===== src/rtl/keccak_round_ctrl_if.sv =====
// Request/completion bus between the sponge wrapper and the Keccak round
// sequencer, plus the strobes and round index that go to the datapath.
//   start, abort, out_ready        : wrapper -> sequencer
//   ready, busy, out_valid         : sequencer -> wrapper
//   load_en, round_en, round       : sequencer -> state register / RC lookup
interface keccak_round_ctrl_if #(
    parameter int ROUND_W = 7
);
    logic               start;
    logic               abort;
    logic               ready;
    logic               busy;
    logic               load_en;
    logic               round_en;
    logic [ROUND_W-1:0] round;
    logic               out_valid;
    logic               out_ready;

    // wrapper side
    modport master (
        output start, abort, out_ready,
        input  ready, busy, load_en, round_en, round, out_valid
    );

    // sequencer side
    modport slave (
        input  start, abort, out_ready,
        output ready, busy, load_en, round_en, round, out_valid
    );
endinterface


===== src/rtl/keccak_round_ctrl.sv =====
// Iterative round sequencer for Keccak-f[1600].
// Walks the round index 0..NUM_ROUNDS-1, spending STAGE_CYCLES clocks per
// round, and strobes load_en / round_en into the state register.
//   clk, rst : clock and synchronous active-high reset
//   bus      : keccak_round_ctrl_if.slave (start/abort/ready/busy,
//              load_en/round_en/round, out_valid/out_ready)
// All outputs are registered; each one is set for the cycle following the
// edge at which the FSM decides it, so the strobes line up with the state.
module keccak_round_ctrl #(
    parameter int NUM_ROUNDS   = 24,
    parameter int ROUND_W      = 7,
    parameter int STAGE_CYCLES = 1
) (
    input  logic                clk,
    input  logic                rst,
    keccak_round_ctrl_if.slave  bus
);
    localparam int               CNT_W      = $clog2(STAGE_CYCLES + 1);
    localparam logic [CNT_W-1:0] CNT_LAST   = CNT_W'(STAGE_CYCLES - 1);
    localparam logic [ROUND_W-1:0] ROUND_LAST = ROUND_W'(NUM_ROUNDS - 1);
    // With a single-cycle datapath every RUN cycle is an apply cycle, so the
    // strobe must already be armed when entering a round at count 0.
    localparam logic             FIRST_EN   = (STAGE_CYCLES == 1);

    typedef enum logic [1:0] {IDLE, LOAD, RUN, DONE} state_t;

    state_t             state;
    logic [CNT_W-1:0]   cnt;
    logic               ready_q;
    logic               busy_q;
    logic               load_en_q;
    logic               round_en_q;
    logic [ROUND_W-1:0] round_q;
    logic               out_valid_q;

    always_ff @(posedge clk) begin
        if (rst) begin
            state       <= IDLE;
            cnt         <= '0;
            ready_q     <= 1'b1;
            busy_q      <= 1'b0;
            load_en_q   <= 1'b0;
            round_en_q  <= 1'b0;
            round_q     <= '0;
            out_valid_q <= 1'b0;
        end else if (bus.abort) begin
            // Drop everything; the counter is re-zeroed on the next LOAD.
            state       <= IDLE;
            ready_q     <= 1'b1;
            busy_q      <= 1'b0;
            load_en_q   <= 1'b0;
            round_en_q  <= 1'b0;
            round_q     <= '0;
            out_valid_q <= 1'b0;
        end else begin
            case (state)
                IDLE: begin
                    if (bus.start) begin
                        state     <= LOAD;
                        ready_q   <= 1'b0;
                        busy_q    <= 1'b1;
                        load_en_q <= 1'b1;
                        round_q   <= '0;
                    end
                end
                LOAD: begin
                    state      <= RUN;
                    load_en_q  <= 1'b0;
                    cnt        <= '0;
                    round_en_q <= FIRST_EN;
                end
                RUN: begin
                    if (cnt == CNT_LAST) begin
                        cnt <= '0;
                        if (round_q == ROUND_LAST) begin
                            // Last round applied: round stays at the final index.
                            state       <= DONE;
                            round_en_q  <= 1'b0;
                            busy_q      <= 1'b0;
                            out_valid_q <= 1'b1;
                        end else begin
                            round_q    <= round_q + 1'b1;
                            round_en_q <= FIRST_EN;
                        end
                    end else begin
                        cnt        <= cnt + 1'b1;
                        round_en_q <= ((cnt + 1'b1) == CNT_LAST);
                    end
                end
                DONE: begin
                    // start is deliberately ignored here; ready rises first.
                    if (bus.out_ready) begin
                        state       <= IDLE;
                        out_valid_q <= 1'b0;
                        ready_q     <= 1'b1;
                        round_q     <= '0;
                    end
                end
                default: state <= IDLE;
            endcase
        end
    end

    assign bus.ready     = ready_q;
    assign bus.busy      = busy_q;
    assign bus.load_en   = load_en_q;
    assign bus.round_en  = round_en_q;
    assign bus.round     = round_q;
    assign bus.out_valid = out_valid_q;
endmodule


===== src/flat_wrapper.sv =====
// flat-port wrapper written by rule: the top's interface ports become plain ports
module keccak_round_ctrl_flat 
#(
    parameter int NUM_ROUNDS   = 24,
    parameter int ROUND_W      = 7,
    parameter int STAGE_CYCLES = 1
)
  (clk, rst, bus_start, bus_abort, bus_out_ready, bus_ready, bus_busy, bus_load_en, bus_round_en, bus_round, bus_out_valid);
  keccak_round_ctrl_if #(.ROUND_W(ROUND_W)) bus_i ();
  input  logic clk;
  input  logic rst;
  input wire logic [$bits(bus_i.start)-1:0] bus_start;
  input wire logic [$bits(bus_i.abort)-1:0] bus_abort;
  input wire logic [$bits(bus_i.out_ready)-1:0] bus_out_ready;
  output wire logic [$bits(bus_i.ready)-1:0] bus_ready;
  output wire logic [$bits(bus_i.busy)-1:0] bus_busy;
  output wire logic [$bits(bus_i.load_en)-1:0] bus_load_en;
  output wire logic [$bits(bus_i.round_en)-1:0] bus_round_en;
  output wire logic [$bits(bus_i.round)-1:0] bus_round;
  output wire logic [$bits(bus_i.out_valid)-1:0] bus_out_valid;
  assign bus_i.start = bus_start;
  assign bus_i.abort = bus_abort;
  assign bus_i.out_ready = bus_out_ready;
  assign bus_ready = bus_i.ready;
  assign bus_busy = bus_i.busy;
  assign bus_load_en = bus_i.load_en;
  assign bus_round_en = bus_i.round_en;
  assign bus_round = bus_i.round;
  assign bus_out_valid = bus_i.out_valid;
  keccak_round_ctrl #(.NUM_ROUNDS(NUM_ROUNDS), .ROUND_W(ROUND_W), .STAGE_CYCLES(STAGE_CYCLES)) u_core (.clk(clk), .rst(rst), .bus(bus_i));
endmodule

===== config.mk =====
export PLATFORM = asap7
export DESIGN_NAME = keccak_round_ctrl_flat
export DESIGN_NICKNAME = d
export VERILOG_FILES = /design/src/rtl/keccak_round_ctrl_if.sv /design/src/rtl/keccak_round_ctrl.sv /design/src/flat_wrapper.sv
export SDC_FILE = /design/constraint.sdc
export NUM_CORES = 1
export LEC_CHECK = 0
export ABC_AREA = 1
export BUFFER_PORTS_ARGS = -buffer_cell BUFx2_ASAP7_75t_R
export CORE_MARGIN = 1
export CORE_UTILIZATION = 40
export CORNER = BC
export DETAILED_ROUTE_END_ITERATION = 16
export GPL_TIMING_DRIVEN = 0
export PLACE_DENSITY_LB_ADDON = 0.05
export SYNTH_ARGS = -nofsm -noshare
export SYNTH_HDL_FRONTEND = slang
export SYNTH_SLANG_ARGS = --single-unit

===== constraint.sdc =====
# times in ps, capacitances in fF
create_clock -name clk -period 140 [get_ports clk]
set_input_delay 7 -clock clk [delete_from_list [all_inputs] [get_ports clk]]
set_output_delay 7 -clock clk [all_outputs]
set_load 2 [all_outputs]

==> run metrics, run 1 <==
status finished with violations; failing checks negative setup slack; CTS buffer count 3; worst min-delay path class in -> reg; syn avg cell area roughly 0.13 sq um; TNS Setup -48.3 ps; Worst-Skew Late Latency around 32 ps; CTS tree built; I/O pins 17; gp weighted congestion roughly 0.48; register area 4.17 sq um; M4 routed WL 15 um; RSZ-0062 raised after global routing yes; DRC 0; post-synth cell types 24; M3 routed WL ~120 um; share of cells above drive strength 1 0.548; Critical Path RT between 150 and 200 ps; Clock Tree Buf Depth 2; simple-gate share of the synthesized area 0.331; PnR worst setup slack -7.57 ps; Via density around 5.2; Die Height ~7.6 um; Reg clk slew, reported paths 20 ps; Initial Util 0.424; worst-case reg-to-reg path depth 6; die width 7.64 um; fin cells about 190; Period minus WS final between 100 and 150 ps; Worst Setup Start Kind flip-flop; nets roughly 150; Fin Hold WS approximately 4.2 ps; worst-path cell chain BUFx3 -> NAND2x2 -> NAND3x2 -> BUFx3 -> OAI21x1 -> AOI21x1; Critical Path End Type flip-flop; Worst Skew 1.90 ps; post-synth top area share 0.321; Crit path max-delay family flip-flops; hold path depth 4; area grow syn2layout 45.2%; final setup fails 9; max-cap viol count 0; GRT Total Usage 0.0549; CP max-delay cell DFFHQNx2; leakage power between 0.01 and 0.015 uW; Fmax 6.78 GHz; XOR/XNOR share of the synthesized area 0.0126; synthesized instance count a little under 100; Post-Route WL approximately 240 um; Synth warnings 1; FP Rows 20; clock tree root buffer cell BUFx2; post-synthesis compound-gate area fraction 0.246; Syn Nets between 100 and 150; largest area contributor in the netlist DFFHQNx1; via count just under 1k; global-route wire length before repair approximately 400 um; Slew headroom 0.847; post-route M2 wirelength a little over 90 um; area taken by multi-input logic gates ~7.9 sq um; first drt pass iteration count 2; Most common cell on crit path BUFx3; Cell Pwr Density roughly 16000 mW/mm^2; largest net degree at the start of global routing 11; Area contributors post-synth DFFHQNx1, AOI21x1, NAND2x1; Slew Limit Fails 0; area of the die 58.4 sq um; placed cell count 155; final core utilization 0.616; htree depth 1; total clock sinks 14; register bit total from synthesis 14; number of global-route vias before repair 1002; Final Hold Viols 0; Final HPWL DP 166 um; Placeable Area between 30 and 40 sq um; I/O Buffers 16; Worst Tran Pin Value roughly 49 ps; VDD IR-drop max between 0.006 and 0.007 V; Netlist Area Pre-Place around 13 sq um; Pwr Total roughly 300 uW; synthesized-area fraction occupied by adder cells 0; crit path buf inv count 2; drt wl/cell about 1.3 um; main combinational cell family by area after synthesis simple AND/OR/NAND/NOR gates; diode count 0; Arr. time, crit path about 170 ps; Crit path depth 6; post-synthesis sequential area ratio 0.321; Tcrit/Tclk final 1.05; DR iter-0 viols 13; crit path max fanout 4; ANT nets after route 0; Critical Path Max Stage Delay 54 ps; grt total ovfl 0; fill cell count about 180; crit path kind reg -> reg
==> repair_timing <==
item / 4_1_cts / 5_1_grt
resized for setup: 13 / 3
hold buffers: 4 / 0
pin swaps: 15 / 4
hold endpoints to repair: 5 / 0
setup buffers: 22 / 1
setup endpoints to repair: 11 / 11
==> logic make-up after synthesis <==
family / count (synthesis)
buffers and inverters: 21
xor gates and xnor gates: 1
AOI/OAI and AO/OA: 28
DFF: 14
and+or+nand+nor: 35
==> power by group <==
part,internal (uW),total (uW),switching [uW]
Sequential,153,155,1.69
Combinational,20.4,46.2,25.7
Clock,46.1,99.4,53.3
Total,220,300,80.7
==> through the flow <==
step / instance area (sq um) / setup WS [ps]
floorplan: 12.8 / -15.8
global placement: 15.1 / -26.0
detailed placement: 15.1 / -26.4
CTS: 18.3 / -7.36
global route: 18.5 / -11.8
finish: 18.5 / -7.57
==> layout make-up <==
class,instances,share of cell area
flip-flops and latches,14,0.226
multi-input cells,64,0.428
well taps,40,0.0631
repair buffers,43,0.200
inverters,19,0.0528
plain buffers,2,0.0118
clock buffers,4,0.0181
==> registers in the layout (all words and copies together), names as in the netlist <==
name and count:
u_core.bus.out_valid 1, u_core.bus.ready 1, u_core.state 2, u_core.bus.busy 1, u_core.bus.load_en 1, u_core.bus.round_en 1
u_core.bus.round 7
==> worst min-delay path, cell delays in order <==
cell,delay (ps)
BUFx2,11
NOR2x1,8
INVx1,7
AO221x1,16
==> per-layer routing <==
metal,up-vias,global-route usage,part of all wire
M5,0,0.0216,0.034
M7,-,0,0
M1,407,-,-
M4,12,0.0212,0.063
M2,515,0.108,0.38
M3,34,0.116,0.51
M6,0,0,0
==> cells in the mapped netlist (all sizes together) <==
library cell / n
OAI21: 9
AOI21: 12
NOR3: 2
AND4: 1
AO21: 5
AO221: 1
NOR2: 8
NAND2: 14
OA21: 1
AND2: 3
DFFHQN: 14
XOR2: 1
NAND3: 4
BUF: 2
INV: 19
AND3: 3
==> final timing paths <==
check | to | startpoint | slack (ps)
min reg2reg | u_core.bus.ready | u_core.bus.ready | 47
max reg2reg | u_core.bus.round[3] | u_core.state[1] | -8
min | u_core.bus.ready | bus_abort | 4
max | u_core.bus.round[3] | u_core.state[1] | -8
==> cells in the final DEF, fill, tap and decap left out <==
cell,count
NAND2x1,10
NAND3x1,2
DFFHQNx1,8
AND4x2,1
AND2x2,1
AND2x4,2
BUFx2,24
INVx1,13
BUFx3,19
NOR2x2,6
INVx4,1
XOR2x2,1
NAND3x2,2
INVx3,2
DFFHQNx2,6
AND3x1,3
BUFx6f,5
NAND2x2,4
NOR3x1,1
AO221x1,1
NOR3x2,1
BUFx4f,1
NOR2x1,2
AOI21x1,12
INVx2,3
OAI21x1,9
OA21x2,1
AO21x1,5
No activity file was read; power rests on OpenSTA's default activity.
==> inputs of run 2 (changes only) <==
--- a/config.mk
+++ b/config.mk
@@ -8,7 +8,7 @@
 export ABC_AREA = 1
 export BUFFER_PORTS_ARGS = -buffer_cell BUFx2_ASAP7_75t_R
 export CORE_MARGIN = 1
-export CORE_UTILIZATION = 40
+export CORE_UTILIZATION = 50
 export CORNER = BC
 export DETAILED_ROUTE_END_ITERATION = 16
 export GPL_TIMING_DRIVEN = 0
==> run metrics, run 2 (synthesis results as in run 1) <==
fin cells ~190; via count between 1k and 1.5k; CTS tree built; final setup fails 8; hold endpoint u_core.bus.ready; largest net degree at the start of global routing 11; Reg clk slew, reported paths between 20 and 25 ps; final non-filler cell area 18.8 sq um; area grow syn2layout 48.0%; gp weighted congestion around 0.48; RR Endpoint u_core.bus.round[1]; Cell Pwr Density approximately 16000 mW/mm^2; htree depth 1; leakage power between 0.01 and 0.015 uW; Tcrit/Tclk final 1.09; Final HPWL DP ~160 um; Critical Path RT between 150 and 200 ps; die width a little over 7 um; worst-path cell chain BUFx3 -> AND2x4 -> NAND2x2 -> NAND3x2 -> BUFx6f -> OAI21x1 -> AOI21x1; Via density 5.50; VDD IR-drop max approximately 0.0063 V; Period minus WS final about 150 ps; total clock sinks 14; Worst-Skew Late Latency between 30 and 40 ps; Slew Limit Fails 0; Critical Path End Type flip-flop; status finished with violations; Fin Hold WS approximately 4.7 ps; DR iter-0 viols 5; GRT Total Usage 0.0697; highest-count cells in the layout ignoring fill and taps BUFx2, BUFx3, INVx1, AOI21x1, NAND2x1; failing checks negative setup slack; Critical Path Max Stage Delay 45 ps; max reg flops 7; Post-Route WL about 260 um; CP max-delay cell DFFHQNx1; diode count 0; first drt pass iteration count 2; worst-case reg-to-reg path depth 7; Initial Util 0.527; Clock Tree Buf Depth 2; Slew headroom 0.838; grt total ovfl 0; Worst Skew around 2.1 ps; Worst Tran Pin Value slightly above 50 ps; ANT nets after route 0; Fmax between 6 and 7 GHz; Placed Area 15.0 sq um; Final Hold Viols 0; final core utilization 0.780; CTS buffer count 3; r2r setup slk -13 ps; Arr. time, crit path 175 ps; drt wl/cell 1.41 um; commonest non-fill, non-tap cell in the layout BUFx2; worst min-delay path class in -> reg; I/O Buffers 16; clock tree root buffer cell BUFx2; max-cap viol count 0; placed cell count about 150; Hold Path Origin bus_out_ready; Pwr Total slightly above 300 uW; DRC 0; area of the die between 40 and 50 sq um; crit path kind reg -> reg; Worst Setup Start Kind flip-flop; hold path depth 3; number of global-route vias before repair 958; RSZ-0062 raised after global routing yes; PnR worst setup slack -13.2 ps; I/O pins 17; FP Rows 18; share of cells above drive strength 1 0.557; global-route wire length before repair 430 um; Placeable Area between 20 and 25 sq um; worst r2r src u_core.state[0]; crit path max fanout 4; Die Height ~7 um; nets 155
==> run 2: cell types whose count changed in the layout (fill, tap and decap cells not counted), sizes merged <==
cell	previous run	this run
BUF	49	52
==> run 2: how the worst max path moves through the flow <==
stage | cells past startpoint | endpoint | start
2_1_floorplan | 7 | u_core.bus.round[3] | u_core.bus.round[4]
3_3_place_gp | 6 | u_core.bus.round[4] | u_core.state[1]
3_5_place_dp | 6 | u_core.bus.round[4] | u_core.state[1]
4_1_cts | 7 | u_core.bus.round[1] | u_core.state[0]
5_1_grt | 7 | u_core.bus.round[1] | u_core.state[0]
6_report | 7 | u_core.bus.round[1] | u_core.state[0]
==> run 2: per-layer routing <==
metal  wire, um  vias to the layer above  part of all wire  GRT usage
M6            0                        0                 0          0
M4           22                        9             0.084     0.0200
M1            -                      413                 -          -
M7            0                        -                 0          0
M2          104                      538              0.40      0.152
M3          125                       57              0.48      0.138
M5            8                        0             0.031     0.0307
==> run 2: report_power, final <==
group          internal, uW  total, uW  leakage [uW]  switching [uW]
sequential              153        155       0.00254            1.81
combinational          23.9       50.5        0.0111            26.6
clock                  46.2        102      0.000217            55.6
total                   223        307        0.0139            84.0
==> run 2: stage by stage <==
step                      TNS, ps  setup WS [ps]
after floorplan             -75.9          -15.8
after global placement       -158          -24.6
after detailed placement     -166          -26.0
after CTS                   -44.6          -8.13
after global routing         -124          -18.0
final                       -79.5          -13.2
==> run 2: layout make-up <==
cell class	instances	area, sq um
plain buffers	2	0.219
clock buffers	4	0.335
fillers	131	5.31
inverters	19	1.01
multi-input cells	64	7.92
flip-flops and latches	14	4.17
well taps	36	1.05
repair buffers	46	4.14
==> run 2: critical path: cells and delay by family (launching register included) <==
kind	cells	cell delay, ps
buffers and inverters	2	36
flip-flops	1	45
AO/OA/AOI/OAI	2	17
AND/OR/NAND/NOR	3	42
==> run 2: timing repair <==
action	CTS	global route
hold endpoints to repair	5	0
hold buffers	5	0
setup buffers	22	3
pin swaps	16	6
resized for setup	17	8
endpoints found under the setup margin	11	12
